Note: the PDK is modified. The flow below ran on ASAP7 with modified .lib files, in which the cells' delays, pin capacitances and power were randomly rescaled. The results are therefore not those of the original ASAP7. The other PDK files (.lef, .gds, wire RC) are unchanged.

===== config.mk =====
export PLATFORM = asap7
export DESIGN_NAME = pipeline_hazard_ctrl
export DESIGN_NICKNAME = d
export VERILOG_FILES = /design/src/rtl/pipe_ctrl_pkg.sv /design/src/rtl/pipeline_hazard_ctrl_sat_counter.sv /design/src/rtl/pipeline_hazard_ctrl.sv
export SDC_FILE = /design/constraint.sdc
export NUM_CORES = 1
export LEC_CHECK = 0
export ABC_AREA = 1
export BC_NLDM_LIB_FILES = /design/modified/asap7sc7p5t_AO_RVT_FF_nldm_211120.lib /design/modified/asap7sc7p5t_INVBUF_RVT_FF_nldm_220122.lib /design/modified/asap7sc7p5t_OA_RVT_FF_nldm_211120.lib /design/modified/asap7sc7p5t_SIMPLE_RVT_FF_nldm_211120.lib /design/modified/asap7sc7p5t_SEQ_RVT_FF_nldm_220123.lib
export BUFFER_PORTS_ARGS = -buffer_cell BUFx2_ASAP7_75t_R
export CAP_MARGIN = 25
export CORE_MARGIN = 1.2
export CORE_UTILIZATION = 30
export CORNER = BC
export CTS_CLUSTER_SIZE = 28
export DETAILED_ROUTE_END_ITERATION = 12
export GPL_ROUTABILITY_DRIVEN = 0
export GPL_TIMING_DRIVEN = 0
export HOLD_SLACK_MARGIN = 2.0
export SETUP_SLACK_MARGIN = 50.0
export SKIP_CTS_REPAIR_TIMING = 1
export SYNTH_ARGS = -nofsm -noshare
export SYNTH_HDL_FRONTEND = slang
export SYNTH_SLANG_ARGS = --single-unit
export TNS_END_PERCENT = 30

===== constraint.sdc =====
# times in ps, capacitances in fF
create_clock -name clk -period 300 [get_ports clk]
set_input_delay 45 -clock clk [delete_from_list [all_inputs] [get_ports clk]]
set_output_delay 45 -clock clk [all_outputs]
set_load 3 [all_outputs]

===== src/rtl/pipe_ctrl_pkg.sv =====
// Shared types and constants for the pipeline hazard/sequencing controller.
package pipe_ctrl_pkg;
  typedef enum logic [1:0] {
    RUN      = 2'd0,
    MEM_WAIT = 2'd1,
    HALT     = 2'd2
  } state_e;

  localparam logic [4:0] REG_ZERO    = 5'd0;
  localparam int         DEF_TIMEOUT = 64;
  localparam int         DEF_CNT_W   = 32;
endpackage


===== src/rtl/pipeline_hazard_ctrl_sat_counter.sv =====
// Saturating up-counter: holds at all-ones instead of wrapping.
module sat_counter #(
  parameter int W = 32
) (
  input  logic         clk,
  input  logic         rst,
  input  logic         inc,
  input  logic         clear,
  output logic [W-1:0] count
);
  logic [W-1:0] r_cnt;

  always_ff @(posedge clk or posedge rst) begin
    if (rst) begin
      r_cnt <= '0;
    end else if (clear) begin
      r_cnt <= '0;
    end else if (inc && (r_cnt != '1)) begin
      r_cnt <= r_cnt + 1'b1;
    end
  end

  assign count = r_cnt;
endmodule


===== src/rtl/pipeline_hazard_ctrl.sv =====
// Pipeline sequencing: memory freeze > branch flush > load-use stall, plus a
// memory-wait watchdog that parks the pipeline in HALT until reset.
module pipeline_hazard_ctrl
  import pipe_ctrl_pkg::*;
#(
  parameter int TIMEOUT = DEF_TIMEOUT,
  parameter int CNT_W   = DEF_CNT_W
) (
  input  logic             clk,
  input  logic             rst,
  input  logic [4:0]       ifid_rs,
  input  logic [4:0]       ifid_rt,
  input  logic             ifid_uses_rt,
  input  logic             idex_memread,
  input  logic [4:0]       idex_rt,
  input  logic             exmem_branch_taken,
  input  logic             dmem_req,
  input  logic             dmem_ready,
  output logic             pc_write,
  output logic             ifid_write,
  output logic             idex_write,
  output logic             exmem_write,
  output logic             memwb_write,
  output logic             ifid_flush,
  output logic             idex_flush,
  output logic             exmem_flush,
  output logic             halted,
  output logic             mem_timeout,
  output logic [CNT_W-1:0] stall_count,
  output logic [CNT_W-1:0] flush_count
);
  localparam int              WC_W  = $clog2(TIMEOUT + 1);
  localparam logic [WC_W-1:0] TO_V  = WC_W'(TIMEOUT);
  localparam logic [WC_W-1:0] ONE_V = WC_W'(1);

  state_e          r_state;
  logic [WC_W-1:0] r_wait_cnt;
  logic            r_mem_timeout;

  logic            w_freeze;
  logic            w_active;
  logic            w_loaduse;
  logic            w_branch;
  logic            w_stall;
  logic            w_stall_inc;
  logic [WC_W-1:0] w_wait_nxt;

  assign w_freeze = ((r_state == RUN) && dmem_req && !dmem_ready) ||
                    ((r_state == MEM_WAIT) && !dmem_ready);

  // The release cycle of MEM_WAIT behaves exactly like RUN.
  assign w_active = !rst && (r_state != HALT) && !w_freeze;

  assign w_loaduse = idex_memread && (idex_rt != REG_ZERO) &&
                     ((idex_rt == ifid_rs) || (ifid_uses_rt && (idex_rt == ifid_rt)));

  assign w_branch = w_active && exmem_branch_taken;
  assign w_stall  = w_active && !exmem_branch_taken && w_loaduse;

  assign pc_write    = w_active && !w_stall;
  assign ifid_write  = w_active && !w_stall;
  assign idex_write  = w_active;
  assign exmem_write = w_active;
  assign memwb_write = w_active;
  assign ifid_flush  = w_branch;
  assign idex_flush  = w_branch || w_stall;
  assign exmem_flush = w_branch;

  assign halted      = (r_state == HALT);
  assign mem_timeout = r_mem_timeout;

  assign w_wait_nxt  = r_wait_cnt + ONE_V;
  assign w_stall_inc = (r_state != HALT) && !pc_write;

  always_ff @(posedge clk or posedge rst) begin
    if (rst) begin
      r_state       <= RUN;
      r_wait_cnt    <= '0;
      r_mem_timeout <= 1'b0;
    end else begin
      case (r_state)
        RUN: begin
          if (dmem_req && !dmem_ready) begin
            r_state    <= MEM_WAIT;
            r_wait_cnt <= ONE_V;
          end
        end
        MEM_WAIT: begin
          if (dmem_ready) begin
            r_state    <= RUN;
            r_wait_cnt <= '0;
          end else begin
            r_wait_cnt <= w_wait_nxt;
            // wait_cnt counts frozen cycles; TIMEOUT of them trips the watchdog.
            if (w_wait_nxt == TO_V) begin
              r_state       <= HALT;
              r_mem_timeout <= 1'b1;
            end
          end
        end
        HALT: begin
          r_state <= HALT;
        end
        default: begin
          r_state    <= RUN;
          r_wait_cnt <= '0;
        end
      endcase
    end
  end

  sat_counter #(.W(CNT_W)) u_stall_cnt (
    .clk   (clk),
    .rst   (rst),
    .inc   (w_stall_inc),
    .clear (1'b0),
    .count (stall_count)
  );

  sat_counter #(.W(CNT_W)) u_flush_cnt (
    .clk   (clk),
    .rst   (rst),
    .inc   (w_branch),
    .clear (1'b0),
    .count (flush_count)
  );
endmodule


===== asap7_excerpts/config.mk =====
# Excerpt of asap7/config.mk
# A value set with ?= is a default, which the design's own settings replace.
export DONT_USE_CELLS          = *x1p*_ASAP7* *xp*_ASAP7*
export DONT_USE_CELLS          += SDF* ICG*
export IO_PLACER_H             ?= M4
export IO_PLACER_V             ?= M5
export MIN_ROUTING_LAYER       ?= M2
export MIN_CLK_ROUTING_LAYER   ?= M4
export MAX_ROUTING_LAYER       ?= M7

===== asap7_excerpts/tech.lef =====
# Excerpt of asap7/lef/asap7_tech_1x_201209.lef
LAYER M2
  TYPE ROUTING ;
  DIRECTION HORIZONTAL ;
  WIDTH 0.018 ;
  PITCH 0.045 0.036 ;
END M2
LAYER M3
  TYPE ROUTING ;
  DIRECTION VERTICAL ;
  PITCH 0.036 ;
  WIDTH 0.018 ;
END M3
LAYER M4
  TYPE ROUTING ;
  DIRECTION HORIZONTAL ;
  PITCH 0.048 ;
  WIDTH 0.024 ;
END M4
LAYER M5
  TYPE ROUTING ;
  DIRECTION VERTICAL ;
  PITCH 0.048 ;
  WIDTH 0.024 ;
END M5
LAYER M6
  TYPE ROUTING ;
  DIRECTION HORIZONTAL ;
  PITCH 0.064 ;
  WIDTH 0.032 ;
END M6
LAYER M7
  TYPE ROUTING ;
  DIRECTION VERTICAL ;
  PITCH 0.064 ;
  WIDTH 0.032 ;
  TYPE ROUTING ;
  DIRECTION VERTICAL ;
END M7
# Excerpt of asap7/lef/asap7sc7p5t_28_R_1x_220121a.lef
SITE asap7sc7p5t
  CLASS CORE ;
  SIZE 0.054 BY 0.270 ;
END asap7sc7p5t

===== asap7_excerpts/setRC.tcl =====
# Excerpt of asap7/setRC.tcl
# Resistance in kohm and capacitance in fF, per um of wire. Final timing uses extracted values instead.
set_layer_rc -layer M2 -resistance 4.62311E-02 -capacitance 1.84542E-01
set_layer_rc -layer M3 -resistance 3.63251E-02 -capacitance 1.53955E-01
set_layer_rc -layer M4 -resistance 2.03083E-02 -capacitance 1.89434E-01
set_layer_rc -layer M5 -resistance 1.93005E-02 -capacitance 1.71593E-01
set_layer_rc -layer M6 -resistance 1.18619E-02 -capacitance 1.76146E-01
set_layer_rc -layer M7 -resistance 1.25311E-02 -capacitance 1.47030E-01
set_wire_rc -signal -resistance 3.23151E-02 -capacitance 1.73323E-01
set_wire_rc -clock -resistance 5.13971E-02 -capacitance 1.44549E-01

===== asap7_excerpts/modified/cells.lib =====
/* modified .lib (not the original values) */
/* An excerpt, not the whole library; the values are the modified ones that the flow read. It holds,
   for a selection of cell families, the type with the most instances after synthesis of run 1. Some
   cells of the worst setup path after layout of run 1 are included. Some of that path's arcs have
   their delay table, with only the index points near the path's slews and loads. Where several
   tables fit an arc's edges, the slowest sets its delay; tables that set no delay on this path are
   left out. The other tables are samples, cut to their first index points. Units and nominal
   conditions, the same in each file, are given once. Other cells, attributes and tables are
   omitted. */
/* /design/modified/asap7sc7p5t_AO_RVT_FF_nldm_211120.lib (modified) */
library (asap7sc7p5t_AO_RVT_FF_nldm_211120) {
  delay_model : table_lookup;
  capacitive_load_unit (1,ff);
  leakage_power_unit : "1pW";
  time_unit : "1ps";
  voltage_unit : "1V";
  nom_voltage : 0.77;
  lu_table_template (delay_template_7x7_x1) {
    variable_1 : input_net_transition;
    variable_2 : total_output_net_capacitance;
  }
  cell (AO21x1_ASAP7_75t_R) {
    area : 0.08748;
    leakage_power () {
      value : 57.4106;
    }
    pin (Y) {
      direction : output;
      function : "(A1 * A2) + (B)";
      max_capacitance : 46.08;
      timing () {
        related_pin : "A1";
        timing_sense : positive_unate;
        timing_type : combinational;
        cell_rise (delay_template_7x7_x1) {
          index_1 ("5, 10");
          index_2 ("0.72, 1.44, 2.88");
          values ( \
            "10.7058, 12.6808, 16.2183", \
            "11.4681, 13.4463, 16.9791" \
          );
        }
      }
    }
    pin (A1) {
      direction : input;
      capacitance : 0.607608;
      rise_capacitance : 0.607608;
      fall_capacitance : 0.599365;
    }
    pin (A2) {
      direction : input;
      capacitance : 0.62149;
      rise_capacitance : 0.62149;
      fall_capacitance : 0.621321;
    }
    pin (B) {
      direction : input;
      capacitance : 0.621774;
      rise_capacitance : 0.614282;
      fall_capacitance : 0.621774;
    }
  }
}
/* /design/modified/asap7sc7p5t_INVBUF_RVT_FF_nldm_220122.lib (modified) */
library (asap7sc7p5t_INVBUF_RVT_FF_nldm_211120) {
  lu_table_template (delay_template_7x7_x1) {
    variable_1 : input_net_transition;
    variable_2 : total_output_net_capacitance;
  }
  cell (BUFx2_ASAP7_75t_R) {
    area : 0.0729;
    leakage_power () {
      value : 38.2706;
    }
    pin (Y) {
      direction : output;
      function : "A";
      max_capacitance : 92.16;
    }
    pin (A) {
      direction : input;
      capacitance : 0.525108;
      rise_capacitance : 0.525108;
      fall_capacitance : 0.524802;
    }
  }
  cell (BUFx3_ASAP7_75t_R) {
    area : 0.08748;
    pin (Y) {
      direction : output;
      function : "A";
      max_capacitance : 92.16;
      timing () {
        related_pin : "A";
        timing_sense : positive_unate;
        timing_type : combinational;
        cell_fall (delay_template_7x7_x1) {
          index_1 ("5, 10");
          index_2 ("5.76, 11.52, 23.04");
          values ( \
            "11.2214, 14.4839, 20.6557", \
            "12.3151, 15.5788, 21.7599" \
          );
        }
      }
    }
    pin (A) {
      direction : input;
      capacitance : 0.631097;
      rise_capacitance : 0.630963;
      fall_capacitance : 0.631097;
    }
  }
  cell (INVx1_ASAP7_75t_R) {
    area : 0.04374;
    leakage_power () {
      value : 24.7883;
    }
    pin (Y) {
      direction : output;
      function : "!A";
      max_capacitance : 46.08;
      timing () {
        related_pin : "A";
        timing_sense : negative_unate;
        timing_type : combinational;
        cell_fall (delay_template_7x7_x1) {
          index_1 ("20, 40");
          index_2 ("0.72, 1.44, 2.88, 5.76");
          values ( \
            "6.9205, 9.44899, 13.3538, 19.7618", \
            "8.69645, 12.1055, 17.3857, 25.3424" \
          );
        }
      }
    }
    pin (A) {
      direction : input;
      capacitance : 0.608507;
      rise_capacitance : 0.608473;
      fall_capacitance : 0.608507;
    }
  }
}
/* /design/modified/asap7sc7p5t_OA_RVT_FF_nldm_211120.lib (modified) */
library (asap7sc7p5t_OA_RVT_FF_nldm_211120) {
  lu_table_template (delay_template_7x7_x1) {
    variable_1 : input_net_transition;
    variable_2 : total_output_net_capacitance;
  }
  power_lut_template (power_template_7x7_x1) {
    variable_1 : input_transition_time;
    variable_2 : total_output_net_capacitance;
  }
  cell (OAI21x1_ASAP7_75t_R) {
    area : 0.11664;
    leakage_power () {
      value : 68.6809;
    }
    pin (Y) {
      direction : output;
      function : "(!A1 * !A2) + (!B)";
      max_capacitance : 46.08;
      timing () {
        related_pin : "B";
        timing_sense : negative_unate;
        timing_type : combinational;
        when : "(!A1 * A2)";
        cell_fall (delay_template_7x7_x1) {
          index_1 ("5, 10, 20, 40");
          index_2 ("2.88, 5.76");
          values ( \
            "6.42581, 9.86344", \
            "7.25564, 10.7167", \
            "8.98771, 12.5004", \
            "11.4207, 15.8233" \
          );
        }
      }
      internal_power () {
        related_pin : "B";
        when : "(!A1 * A2)";
        rise_power (power_template_7x7_x1) {
          index_1 ("5, 10, 20");
          index_2 ("0.72, 1.44");
          values ( \
            "0.354181, 0.36103", \
            "0.345977, 0.350109", \
            "0.346075, 0.349211" \
          );
        }
      }
    }
    pin (A1) {
      direction : input;
      capacitance : 1.49944;
      rise_capacitance : 1.49944;
      fall_capacitance : 1.48215;
    }
    pin (A2) {
      direction : input;
      capacitance : 1.30549;
      rise_capacitance : 1.30391;
      fall_capacitance : 1.30549;
    }
    pin (B) {
      direction : input;
      capacitance : 1.66846;
      rise_capacitance : 1.66771;
      fall_capacitance : 1.66846;
    }
  }
}
/* /design/modified/asap7sc7p5t_SIMPLE_RVT_FF_nldm_211120.lib (modified) */
library (asap7sc7p5t_SIMPLE_RVT_FF_nldm_250407) {
  lu_table_template (delay_template_7x7) {
    variable_1 : input_net_transition;
    variable_2 : total_output_net_capacitance;
  }
  power_lut_template (power_template_7x7) {
    variable_1 : input_transition_time;
    variable_2 : total_output_net_capacitance;
  }
  cell (AND3x1_ASAP7_75t_R) {
    area : 0.08748;
    cell_leakage_power : 45.7824;
    leakage_power () {
      value : 45.7824;
    }
    pin (Y) {
      direction : output;
      function : "(A * B * C)";
      max_capacitance : 46.08;
      timing () {
        related_pin : "A";
        timing_sense : positive_unate;
        timing_type : combinational;
        cell_rise (delay_template_7x7) {
          index_1 ("5, 10, 20");
          index_2 ("0.72, 1.44");
          values ( \
            "16.1947, 18.8268", \
            "17.4858, 20.1032", \
            "20.0451, 22.6762" \
          );
        }
      }
    }
    pin (A) {
      direction : input;
      capacitance : 0.607589;
      rise_capacitance : 0.606752;
      fall_capacitance : 0.607589;
    }
    pin (B) {
      direction : input;
      capacitance : 0.569576;
      rise_capacitance : 0.569576;
      fall_capacitance : 0.559187;
    }
    pin (C) {
      direction : input;
      capacitance : 0.600238;
      rise_capacitance : 0.600238;
      fall_capacitance : 0.589135;
    }
  }
  cell (NAND2x1_ASAP7_75t_R) {
    area : 0.08748;
    cell_leakage_power : 37.2416;
    leakage_power () {
      value : 37.2416;
    }
    pin (Y) {
      direction : output;
      function : "(!A) + (!B)";
      max_capacitance : 46.08;
      timing () {
        related_pin : "A";
        timing_sense : negative_unate;
        timing_type : combinational;
        cell_rise (delay_template_7x7) {
          index_1 ("10, 20");
          index_2 ("0.72, 1.44, 2.88");
          values ( \
            "7.797, 9.46881, 12.7212", \
            "10.2043, 12.1934, 15.5741" \
          );
        }
      }
    }
    pin (A) {
      direction : input;
      capacitance : 1.11135;
      rise_capacitance : 1.11135;
      fall_capacitance : 1.07667;
    }
    pin (B) {
      direction : input;
      capacitance : 1.11297;
      rise_capacitance : 1.11131;
      fall_capacitance : 1.11297;
    }
  }
  cell (NOR2x1_ASAP7_75t_R) {
    area : 0.08748;
    cell_leakage_power : 19.7253;
    leakage_power () {
      value : 19.7253;
    }
    pin (Y) {
      direction : output;
      function : "(!A * !B)";
      max_capacitance : 46.08;
    }
    pin (A) {
      direction : input;
      capacitance : 0.969602;
      rise_capacitance : 0.936948;
      fall_capacitance : 0.969602;
    }
    pin (B) {
      direction : input;
      capacitance : 0.982729;
      rise_capacitance : 0.982729;
      fall_capacitance : 0.980985;
    }
  }
  cell (NOR2x2_ASAP7_75t_R) {
    area : 0.1458;
    pin (Y) {
      direction : output;
      function : "(!A * !B)";
      max_capacitance : 92.16;
      timing () {
        related_pin : "A";
        timing_sense : negative_unate;
        timing_type : combinational;
        cell_rise (delay_template_7x7) {
          index_1 ("5, 10, 20");
          index_2 ("5.76, 11.52");
          values ( \
            "8.39034, 13.3802", \
            "9.25585, 14.2616", \
            "10.8365, 15.8894" \
          );
        }
      }
    }
    pin (A) {
      direction : input;
      capacitance : 1.8764;
      rise_capacitance : 1.81451;
      fall_capacitance : 1.8764;
    }
    pin (B) {
      direction : input;
      capacitance : 1.98166;
      rise_capacitance : 1.98166;
      fall_capacitance : 1.9779;
    }
  }
  cell (OR4x1_ASAP7_75t_R) {
    area : 0.10206;
    cell_leakage_power : 55.9979;
    leakage_power () {
      value : 55.9979;
    }
    pin (Y) {
      direction : output;
      function : "(A) + (B) + (C) + (D)";
      max_capacitance : 46.08;
      timing () {
        related_pin : "A";
        timing_sense : positive_unate;
        timing_type : combinational;
        cell_rise (delay_template_7x7) {
          index_1 ("5, 10, 20");
          index_2 ("0.72, 1.44");
          values ( \
            "6.84699, 8.26071", \
            "7.8253, 9.24072", \
            "9.17388, 10.6175" \
          );
        }
      }
    }
    pin (A) {
      direction : input;
      capacitance : 0.742331;
      rise_capacitance : 0.742331;
      fall_capacitance : 0.740579;
    }
    pin (B) {
      direction : input;
      capacitance : 0.693419;
      rise_capacitance : 0.680423;
      fall_capacitance : 0.693419;
    }
    pin (C) {
      direction : input;
      capacitance : 0.691937;
      rise_capacitance : 0.677623;
      fall_capacitance : 0.691937;
    }
    pin (D) {
      direction : input;
      capacitance : 0.712401;
      rise_capacitance : 0.696837;
      fall_capacitance : 0.712401;
    }
  }
  cell (TIEHIx1_ASAP7_75t_R) {
    area : 0.04374;
    cell_leakage_power : 0.579447;
    leakage_power () {
      value : 0.579447;
    }
    pin (H) {
      direction : output;
      function : "1";
    }
  }
  cell (XOR2x2_ASAP7_75t_R) {
    area : 0.16038;
    cell_leakage_power : 99.3636;
    leakage_power () {
      value : 99.3636;
    }
    pin (Y) {
      direction : output;
      function : "(A * !B) + (!A * B)";
      max_capacitance : 92.16;
      timing () {
        related_pin : "A";
        timing_sense : non_unate;
        timing_type : combinational;
        cell_rise (delay_template_7x7) {
          index_1 ("5, 10");
          index_2 ("1.44, 2.88");
          values ( \
            "14.7867, 16.4416", \
            "15.7259, 17.3835" \
          );
        }
      }
      internal_power () {
        related_pin : "B";
        rise_power (power_template_7x7) {
          index_1 ("5, 10");
          index_2 ("1.44, 2.88");
          values ( \
            "1.01078, 1.02134", \
            "1.00121, 1.0139" \
          );
        }
      }
    }
    pin (A) {
      direction : input;
      capacitance : 0.836494;
      rise_capacitance : 0.771724;
      fall_capacitance : 0.836494;
    }
    pin (B) {
      direction : input;
      capacitance : 0.908662;
      rise_capacitance : 0.908662;
      fall_capacitance : 0.903168;
    }
  }
}
/* /design/modified/asap7sc7p5t_SEQ_RVT_FF_nldm_220123.lib (modified) */
library (asap7sc7p5t_SEQ_RVT_FF_nldm_220123) {
  lu_table_template (delay_template_7x7) {
    variable_1 : input_net_transition;
    variable_2 : total_output_net_capacitance;
  }
  power_lut_template (passive_power_template_7x1) {
    variable_1 : input_transition_time;
  }
  cell (DFFASRHQNx1_ASAP7_75t_R) {
    area : 0.37908;
    leakage_power () {
      value : 87.7087;
    }
    pin (QN) {
      direction : output;
      function : "IQN";
      max_capacitance : 46.08;
      timing () {
        related_pin : "CLK";
        timing_sense : non_unate;
        timing_type : rising_edge;
        cell_rise (delay_template_7x7) {
          index_1 ("10, 20");
          index_2 ("1.44, 2.88");
          values ( \
            "42.841, 48.7901", \
            "45.6034, 51.5519" \
          );
        }
      }
    }
    pin (CLK) {
      direction : input;
      capacitance : 0.457868;
      rise_capacitance : 0.457868;
      fall_capacitance : 0.457692;
      internal_power () {
        when : "(!D * !RESETN * !SETN * !QN)";
        rise_power (passive_power_template_7x1) {
          index_1 ("5, 10");
          values ( \
            "0.384675, 0.379109" \
          );
        }
      }
    }
    pin (D) {
      direction : input;
      capacitance : 0.56732;
      rise_capacitance : 0.56732;
      fall_capacitance : 0.564665;
    }
    pin (RESETN) {
      direction : input;
      capacitance : 0.730647;
      rise_capacitance : 0.730647;
      fall_capacitance : 0.728276;
    }
    pin (SETN) {
      direction : input;
      capacitance : 1.05966;
      rise_capacitance : 1.05752;
      fall_capacitance : 1.05966;
    }
    ff (IQN,IQNN) {
      clear : "!SETN";
      clocked_on : "CLK";
      next_state : "!D";
      preset : "!RESETN";
    }
  }
}

(results with the modified .lib)
Use of the excerpt's cells after synthesis of run 1
instances and area
  cell type         count  area of all instances (um^2)
  OAI21x1           119    13.880
  INVx1             84     3.674
  DFFASRHQNx1       74     28.052
  NOR2x1            64     5.599
  XOR2x2            53     8.500
  NAND2x1           46     4.024
  OR4x1             15     1.531
  BUFx2             13     0.948
  BUFx3             9      0.787
  AND3x1            8      0.700
  AO21x1            6      0.525
  NOR2x2            1      0.146
  TIEHIx1           1      0.044
  other types (18)  90     12.378
  all cells         583    80.788

Slew, load and delay along the final worst setup path of run 1
Loads are pin plus wire capacitance. Wire resistance can move a delay away from a plain table lookup.

start of the path
  kind = reg2out
  launch clock arrival = 31.6 ps

arc by arc
  cell type    timing arc  transitions  wire delay to the input (ps)  input slew (ps)  load capacitance (fF)  cell delay (ps)  output arrival (ps)
  DFFASRHQNx1  CLK->QN     rise->rise   0.0                           13.0             2.09                   46.3             77.9
  INVx1        A->Y        rise->fall   0.1                           23.2             2.75                   13.5             91.5
  NAND2x1      A->Y        fall->rise   0.2                           17.6             2.39                   13.7             105.4
  OAI21x1      B->Y        rise->fall   0.2                           17.3             4.27                   10.1             115.6
  NOR2x2       A->Y        fall->rise   0.3                           14.8             6.38                   10.1             126.1
  NAND2x2      B->Y        rise->fall   1.5                           16.9             2.54                   7.4              134.9
  BUFx3        A->Y        fall->fall   0.2                           9.5              14.24                  15.7             150.8
  BUFx4f       A->Y        fall->fall   2.2                           20.9             17.06                  15.7             168.7
  NAND2x1      A->Y        fall->rise   0.8                           19.5             0.59                   9.7              179.2
  BUFx2        A->Y        rise->rise   0.0                           9.8              3.44                   11.7             190.9

end of the path
  arrival time = 191.3 ps
  required time = 255.0 ps
  path slack = 63.7 ps

(results with the modified .lib)
==> results of run 1 <==
## sequential cells by signal (all words and copies together) (netlist names)
register / cells
mem_timeout: 1
r_state: 2
r_wait_cnt: 7
u_flush_cnt.count: 32
u_stall_cnt.count: 32
## worst max-delay path: stages (launching register included)
cell,delay [ps]
DFFASRHQNx1,46
INVx1,13
NAND2x1,14
OAI21x1,10
NOR2x2,10
NAND2x2,7
BUFx3,16
BUFx4f,16
NAND2x1,10
BUFx2,12
## cell families (layout without fill, tap and decap cells)
kind of cell,count (synthesis),count (layout),share of synthesized area (%)
other cells,1,74,0.0541
flops,74,74,34.7
compound gates,135,135,19.1
buf+inv,123,241,8.73
xor+xnor,64,64,12.7
simple gates,186,186,24.6
## path summary, 6_finish.rpt
check / startpoint / endpoint / slack (ps)
max reg2reg: u_flush_cnt.count[0] / u_flush_cnt.count[6] / 108
min in group clk: dmem_req / r_state[0] / 35
max: r_state[1] / idex_flush / 64
max in group asynchronous: rst / r_wait_cnt[3] / 246
min: rst / u_flush_cnt.count[28] / 18
min reg2reg: r_wait_cnt[6] / r_wait_cnt[6] / 36
## cells in the final DEF (no fill, tap or decap), drive strengths merged
master | netlist | final
OA211 | 1 | 1
TIEHI | 1 | 74
AO21 | 6 | 6
OR5 | 1 | 1
OR4 | 15 | 15
OAI21 | 119 | 119
NOR3 | 28 | 28
XNOR2 | 11 | 11
OA21 | 7 | 7
OR2 | 6 | 6
BUF | 29 | 142
NAND3 | 8 | 8
XOR2 | 53 | 53
DFFASRHQN | 74 | 74
NOR2 | 65 | 65
AND2 | 5 | 5
AND3 | 8 | 8
AOI21 | 2 | 2
OR3 | 1 | 1
NAND2 | 49 | 49
INV | 94 | 99
## Yosys cell counts, types with 8 or more instances
master / number / area [µm²]
NOR2x1: 64 / 5.60
BUFx3: 9 / 0.787
NOR3x1: 24 / 3.85
NAND2x1: 46 / 4.02
OAI21x1: 119 / 13.9
BUFx2: 13 / 0.948
AND3x1: 8 / 0.700
OR4x1: 15 / 1.53
XOR2x2: 53 / 8.50
NAND3x1: 8 / 1.28
XNOR2x2: 11 / 1.76
INVx1: 84 / 3.67
DFFASRHQNx1: 74 / 28.1
## through the flow
step,setup slack [ps],utilization [%]
after floorplan,50.2,-
after global placement,-10.7,35.6
after detailed placement,63.8,35.9
after CTS,44.6,36.5
after global routing,53.4,36.7
final,63.7,36.7
## per-layer routing
| metal | share of wire [%] | up-vias | wire length [µm] | track usage, % |
|---|---|---|---|---|
| M1 | - | 2136 | - | - |
| M2 | 44 | 3078 | 713 | 13.6 |
| M3 | 46 | 219 | 740 | 10.4 |
| M4 | 6.8 | 54 | 110 | 1.79 |
| M5 | 3.3 | 0 | 53 | 2.01 |
| M6 | 0 | 0 | 0 | 0 |
| M7 | 0 | - | 0 | 0 |
## final cells by class
cell class | count | share of cell area [%]
Buffer | 29 | 2.86
Clock buffer | 11 | 1.26
Inverter | 94 | 4.44
Tap cell | 120 | 3.60
Multi-Input combinational cell | 385 | 46.9
Timing Repair Buffer | 102 | 8.23
Sequential cell | 74 | 28.9
Tie cell | 74 | 3.33
Clock inverter | 5 | 0.465
## power by group through the flow
stage / Combinational, µW / Sequential [µW] / Clock (µW)
finish: 525 / 401 / 233
global route: 550 / 405 / 253
CTS: 517 / 402 / 242
detailed placement: 517 / 410 / 0
global placement: 511 / 410 / 0
floorplan: 427 / 406 / 0
==> flow_summary.yaml, run 1 <==
finish:
  num_antenna_cells: 0
  fillers: 1369
  multiInputGateArea_um2: 45.6
  seq_area_um2: 28.1
  fin_area_um2: 97.2
  synthToLayoutAreaGrowth_pct: 20.3
  nets: 791
  drive_above_1_share_pct: 32.2
  fin_cells: 894
power:
  p_sw_share_pct: 44.8
  power.share.combinational_pct: 45.3
  p_switching_uw: 519
  power_frac_seq_pct: 34.6
  p_int_uw: 640
  p_leak_uw: 0.0319
  p_clk_share_pct: 20.1
  p_per_area_mw_per_mm2: 11900
  finalPower_uw: 1160
  ir_drop_uv: 5010
floorplanning:
  io_pins: 96
  rows: 60
  start_util_pct: 30.5
  core-area_um2: 265
  die-height_um: 18.8
  fp.dieW_um: 18.8
  die_area_um2: 354
routing:
  drc: 0
  routed_wl_um: 1620
  drtIter0Drc: 61
  firstDrtPassIters: 3
  detail-route-antenna-nets: 0
  wl_per_cell_um: 1.81
  vias: 5487
  via_per_inst: 6.14
timing:
  finClkSkew_ps: 2.66
  final_hold_viol_count: 0
  relSlewSlack_pct: 83.4
  setup_violations: 0
  tightest_slew_ps: 53.2
  max_freq_mhz: 4230
  tns_ps: 0
  finalCritPeriodShare_pct: 78.8
  rsz0062_at_grt: "false"
  fin_crit_ps: 236
  finalHoldWorstSlack_ps: 18.4
  slew_viol_final: 0
global_route:
  grt_pass1_vias: 5182
  grt_pass1_wl_um: 2630
  grt_remaining_overflow: 0
  grt_max_degree: 43
  grtUsageTotal_pct: 5.66
cts:
  cts-buffers-inserted: 9
  htreeDepth: 3
  clk_latency_ps: 32
  cts.sinks: 74
  cts_root_buf: "BUFx4"
  cts_tree: "built"
  clock_path_buffers: 2
  clk_pin_slew_ps: 13
yosys:
  yosys_warnings: 1
  synthCells: 583
  synth_area_per_cell_um2: 0.139
  synth-seq-cells: 74
  ys.flop_type: "DFFASRHQNx1"
  synthesis.area_um2: 80.8
  async_flop_share_pct: 100
  synth_cell_type_count: 31
  yosysSeqAreaShare_pct: 34.7
place:
  placed_area_um2: 95.1
  hpwl_um: 1270
  dp_cells: 873
  port_buffers: 95
min_path:
  hp-class: "primary input to asynchronous set/reset pin"
worst_setup_path:
  worstPathRequired_ps: 255
  crit_type: "flip-flop to output port"
  worstRegToRegCells: 9
  arrival_ps: 191
  start_kind: "flip-flop"
  crit_path_end_kind: "output port"
  critPathMaxFanout: 10
job:
  cap_violations: 0
outcome:
  run_status: "completed"
Power figures use the tool's default switching activity.
==> run 2, diff against run 1 <==
==> constraint.sdc (replaced) <==
# times in ps, capacitances in fF
create_clock -name clk -period 237 [get_ports clk]
set_input_delay 35.55 -clock clk [delete_from_list [all_inputs] [get_ports clk]]
set_output_delay 35.55 -clock clk [all_outputs]
set_load 3 [all_outputs]
(results with the modified .lib)
==> run 2 against run 1 <==
Compared with the run above:
- sequential cell count did not move
- first-iteration DRC count rose by 16%
- via count rose by 1.8%
- die area did not move
- cell area rose by 3.3%
- hold slack got worse by 8.5 ps
- wire length rose by 4.1%
- sequential share of layout area fell by 0.93 points
- largest cell class unchanged
- highest routed layer unchanged
==> flow_summary.yaml, run 2 (synthesized netlist as in run 1, its figures left out) <==
outcome:
  run_status: "completed"
timing:
  fin_crit_ps: 204
  tightest_slew_ps: 87.6
  tns_ps: 0
  relSlewSlack_pct: 72.6
  slew_viol_final: 0
  rsz0062_at_grt: "true"
  setup_violations: 0
  max_freq_mhz: 4900
  final_hold_viol_count: 0
  finClkSkew_ps: 2.62
  finalHoldWorstSlack_ps: 9.85
  finalCritPeriodShare_pct: 86.1
global_route:
  grtUsageTotal_pct: 5.67
  grt_pass1_vias: 5175
  grt_max_degree: 76
  grt_pass1_wl_um: 2650
  grt_remaining_overflow: 0
job:
  cap_violations: 0
finish:
  utilization_pct: 37.9
  drive_above_1_share_pct: 35.2
  multiInputGateArea_um2: 45.9
  nets: 819
  fin_cells: 922
  layout_commonest_cell: "OAI21x1"
  seq_area_um2: 28.1
  fillers: 1324
  final_cell_mix: "119 x OAI21x1, 102 x BUFx2, 82 x INVx1, 74 x DFFASRHQNx1, 74 x TIEHIx1"
  num_antenna_cells: 0
  synthToLayoutAreaGrowth_pct: 24.3
cts:
  cts_tree: "built"
  cts_root_buf: "BUFx4"
  cts.sinks: 74
  htreeDepth: 3
  cts-buffers-inserted: 9
  clk_pin_slew_ps: 14
  clk_latency_ps: 32
  clock_path_buffers: 2
worst_setup_path:
  critical_path_buf_inv_count: 4
  rrSetupSlack_ps: 49
  max_stage_delay_ps: 50
  crit_path_end_kind: "output port"
  crit_type: "flip-flop to output port"
  critPathTopFamily: "flip-flops"
  critPathMaxFanout: 6
  path_cells: "BUFx3 -> NAND2x2 -> OAI21x1 -> NOR2x2 -> NAND2x2 -> BUFx6f -> BUFx12f -> NAND2x2 -> BUFx6f"
  arrival_ps: 168
  crit_top_cell: "NAND2x2"
  start_kind: "flip-flop"
  cp_slowest_cell: "DFFASRHQNx1"
  worstPathRequired_ps: 201
power:
  ir_drop_uv: 6250
  p_per_area_mw_per_mm2: 15400
  finalPower_uw: 1550
  p_leak_uw: 0.0336
routing:
  detail-route-antenna-nets: 0
  via_per_inst: 6.06
  m4_length_um: 119
  vias: 5588
  dr_wl_m3_um: 799
  firstDrtPassIters: 2
  drc: 0
  wl_m2_um: 718
  wl_per_cell_um: 1.82
  drtIter0Drc: 71
  routed_wl_um: 1680
place:
  hpwl_um: 1260
  dp_cells: 871
  port_buffers: 95
floorplanning:
  die-height_um: 18.8
  start_util_pct: 30.5
  core-area_um2: 265
  io_pins: 96
  fp.dieW_um: 18.8
  die_area_um2: 354
  rows: 60
min_path:
  hp-class: "primary input to asynchronous set/reset pin"
run 2: cell count changes in the layout (fill, tap and decap cells not counted), moves of 2 or more:
cell	before	now
BUFx3	13	43
BUFx2	109	102
BUFx6f	2	9
NAND2x1	46	43
NAND2x2	3	6
BUFx16f	2	0
INVx3	4	6
INVx4	2	0
run 2: layout make-up:
| type | instances | area share (%) |
|---|---|---|
| multi-input cells | 385 | 45.7 |
| flip-flops and latches | 74 | 27.9 |
| repair buffers | 130 | 10.3 |
| inverters | 94 | 4.59 |
| well taps | 120 | 3.48 |
| tie cells | 74 | 3.22 |
| plain buffers | 29 | 3.06 |
| clock buffers | 11 | 1.22 |
| clock inverters | 5 | 0.450 |
run 2: layer usage:
layer	track usage (%)	vias up	part of all wire, %
M1	-	2192	-
M2	13.7	3131	43
M3	10.5	211	48
M4	1.96	54	7.1
M5	1.63	0	2.6
M6	0	0	0
M7	0	-	0
run 2: where the power goes:
group          leakage, µW  total [µW]  internal (µW)  switching (µW)
Clock             0.000681         299            122             177
Combinational       0.0292         748            288             461
Sequential         0.00374         500            454            46.1
Total               0.0336        1550            864             684
run 2: worst register-to-register path, stage by stage, from the launching register on:
cell	delay [ps]
DFFASRHQNx1	56
NOR3x2	14
NAND2x2	16
NOR3x1	20
NAND3x1	20
NOR3x1	12
BUFx4f	15
NOR2x1	7
XOR2x2	15
run 2: worst paths after layout:
kind                                      start                     to  depth (start not counted)
min reg2reg                       r_wait_cnt[6]          r_wait_cnt[6]                          1
max                                  r_state[1]             idex_flush                          9
min in group clk                       dmem_req             r_state[0]                          4
min                                         rst  u_stall_cnt.count[28]                          2
max in group asynchronous                   rst  u_flush_cnt.count[23]                          2
max reg2reg                u_stall_cnt.count[1]   u_stall_cnt.count[0]                          8
run 2: through the flow:
| step | worst slack, ps | instance area [µm²] |
|---|---|---|
| global route | 26.5 | 100 |
| global placement | 15.4 | 94.5 |
| CTS | -3.01 | 96.2 |
| detailed placement | 14.4 | 94.5 |
| finish | 33.0 | 100 |
| floorplan | 51.5 | 84.1 |
==> run 3, diff against run 2 <==
--- a/config.mk
+++ b/config.mk
@@ -6,6 +6,7 @@
 export NUM_CORES = 1
 export LEC_CHECK = 0
 export ABC_AREA = 1
+export ABC_CLOCK_PERIOD_IN_PS = 237
 export BC_NLDM_LIB_FILES = /design/modified/asap7sc7p5t_AO_RVT_FF_nldm_211120.lib /design/modified/asap7sc7p5t_INVBUF_RVT_FF_nldm_220122.lib /design/modified/asap7sc7p5t_OA_RVT_FF_nldm_211120.lib /design/modified/asap7sc7p5t_SIMPLE_RVT_FF_nldm_211120.lib /design/modified/asap7sc7p5t_SEQ_RVT_FF_nldm_220123.lib
 export BUFFER_PORTS_ARGS = -buffer_cell BUFx2_ASAP7_75t_R
 export CAP_MARGIN = 25
@@ -17,7 +18,6 @@
 export GPL_ROUTABILITY_DRIVEN = 0
 export GPL_TIMING_DRIVEN = 0
 export HOLD_SLACK_MARGIN = 2.0
-export SETUP_SLACK_MARGIN = 50.0
 export SKIP_CTS_REPAIR_TIMING = 1
 export SYNTH_ARGS = -nofsm -noshare
 export SYNTH_HDL_FRONTEND = slang
(results with the modified .lib)
==> run 3 against run 2 <==
Compared with the run above:
- die area unchanged
- non-clock buffer count is 31 lower
- final cell count shrank 3.4%
- largest power group unchanged
- highest routed layer unchanged
- sequential power rose by 2%
- global-route usage is essentially flat
- clock power fell by 1%
- critical path depth down 1
- hold slack got worse by 0.96 ps
- maximum frequency decreased by 6.8%
- wire length fell by 4.0%
==> flow_summary.yaml, run 3 (synthesized netlist as in run 1, its figures left out) <==
outcome:
  run_status: "completed"
power:
  p_per_area_mw_per_mm2: 15100
  p_clk_share_pct: 20.2
  power.share.combinational_pct: 45.0
  finalPower_uw: 1460
  ir_drop_uv: 6340
  p_int_uw: 805
  power_frac_seq_pct: 34.8
  p_sw_share_pct: 44.8
  p_leak_uw: 0.0318
  p_switching_uw: 655
worst_setup_path:
  critPathMaxFanout: 19
  arrival_ps: 183
  max_stage_delay_ps: 46
  crit_path_end_kind: "output port"
  cp_slowest_cell: "DFFASRHQNx1"
  worstPathRequired_ps: 201
  crit_type: "flip-flop to output port"
  path_cells: "INVx1 -> NAND2x1 -> OAI21x1 -> NOR2x2 -> NAND2x2 -> BUFx4f -> NAND2x1 -> BUFx2"
  start_kind: "flip-flop"
  crit_top_cell: "NAND2x1"
cts:
  cts_root_buf: "BUFx4"
  clk_latency_ps: 32
  cts.sinks: 74
  clk_pin_slew_ps: 13
  clock_path_buffers: 2
  cts_tree: "built"
  cts-buffers-inserted: 9
  htreeDepth: 3
place:
  dp_worst_setup_slack_ps: 19.7
  dp_cells: 873
  port_buffers: 95
  hpwl_um: 1270
  placed_area_um2: 95.1
finish:
  synthToLayoutAreaGrowth_pct: 20.0
  fin_area_um2: 96.9
  nets: 788
  final_cell_mix: "119 x OAI21x1, 109 x BUFx2, 83 x INVx1, 74 x DFFASRHQNx1, 74 x TIEHIx1"
  drive_above_1_share_pct: 31.9
  num_antenna_cells: 0
  layout_commonest_cell: "OAI21x1"
  fillers: 1366
  fin_cells: 891
global_route:
  grt_remaining_overflow: 0
  grt_pass1_vias: 5182
  grtUsageTotal_pct: 5.66
  grt_pass1_wl_um: 2630
  grt_max_degree: 43
timing:
  tns_ps: 0
  finalCritPeriodShare_pct: 92.4
  max_freq_mhz: 4570
  relSlewSlack_pct: 81.9
  finClkSkew_ps: 2.71
  fin_ws_ps: 18.1
  setup_violations: 0
  slew_viol_final: 0
  tightest_slew_ps: 57.8
  rsz0062_at_grt: "false"
  fin_crit_ps: 219
  final_hold_viol_count: 0
floorplanning:
  rows: 60
  die-height_um: 18.8
  fp.dieW_um: 18.8
  die_area_um2: 354
  core-area_um2: 265
  start_util_pct: 30.5
  io_pins: 96
routing:
  via_per_inst: 6.19
  firstDrtPassIters: 3
  routed_wl_um: 1610
  vias: 5513
  wl_per_cell_um: 1.81
  detail-route-antenna-nets: 0
  drtIter0Drc: 59
  drc: 0
min_path:
  hp-class: "primary input to asynchronous set/reset pin"
job:
  cap_violations: 0
[run 3: cell count changes in the layout (fill, tap and decap cells not counted), sizes merged]
| cell | delta |
|---|---|
| CKINVDC | -1 |
| BUF | -31 |
| INV | +1 |
[run 3: cell type report]
type / instances / area, µm² / area share [%]
Sequential cell: 74 / 28.1 / 28.9
Buffer: 28 / 2.70 / 2.78
Clock buffer: 11 / 1.22 / 1.26
Tie cell: 74 / 3.24 / 3.34
Clock inverter: 5 / 0.452 / 0.466
Timing Repair Buffer: 100 / 7.83 / 8.08
Inverter: 94 / 4.32 / 4.45
Tap cell: 120 / 3.50 / 3.61
Multi-Input combinational cell: 385 / 45.6 / 47.1
[run 3: power groups by stage]
stage | clock, µW | combinational, µW | sequential, µW
2_1_floorplan | 0 | 541 | 514
3_3_place_gp | 0 | 647 | 519
3_5_place_dp | 0 | 654 | 519
4_1_cts | 306 | 655 | 509
5_1_grt | 320 | 689 | 512
6_report | 295 | 658 | 508
[run 3: final timing paths]
| path | start | endpoint | slack (ps) | depth (start not counted) |
|---|---|---|---|---|
| worst min-delay path | rst | u_flush_cnt.count[28] | 9 | 3 |
| worst min register to register | r_wait_cnt[6] | r_wait_cnt[6] | 36 | 1 |
| worst max-delay path | r_state[1] | idex_flush | 18 | 8 |
| worst max register to register | u_flush_cnt.count[0] | u_flush_cnt.count[6] | 45 | 9 |
| min in group clk | dmem_req | r_state[0] | 26 | 4 |
| max in group asynchronous | rst | r_wait_cnt[3] | 193 | 4 |
[run 3: worst max-delay path, delay by kind of cell (launching register included)]
family	cells	cell delay, ps
and+or+nand+nor	4	47
AOI/OAI and AO/OA	1	10
DFF	1	46
buffers and inverters	3	39
[run 3: metrics by stage]
stage	util [%]	hold WS [ps]
after CTS	36.5	7.14
after floorplan	-	34.9
after global placement	35.6	35.6
after global routing	36.6	9.02
after detailed placement	35.9	35.8
final	36.6	8.89
[run 3: metal layers]
layer / global-route usage (%) / wire length (µm) / up-vias
M6: 0 / 0 / 0
M1: - / - / 2130
M4: 1.79 / 112 / 54
M7: 0 / 0 / -
M5: 2.01 / 53 / 0
M2: 13.6 / 714 / 3102
M3: 10.4 / 735 / 227
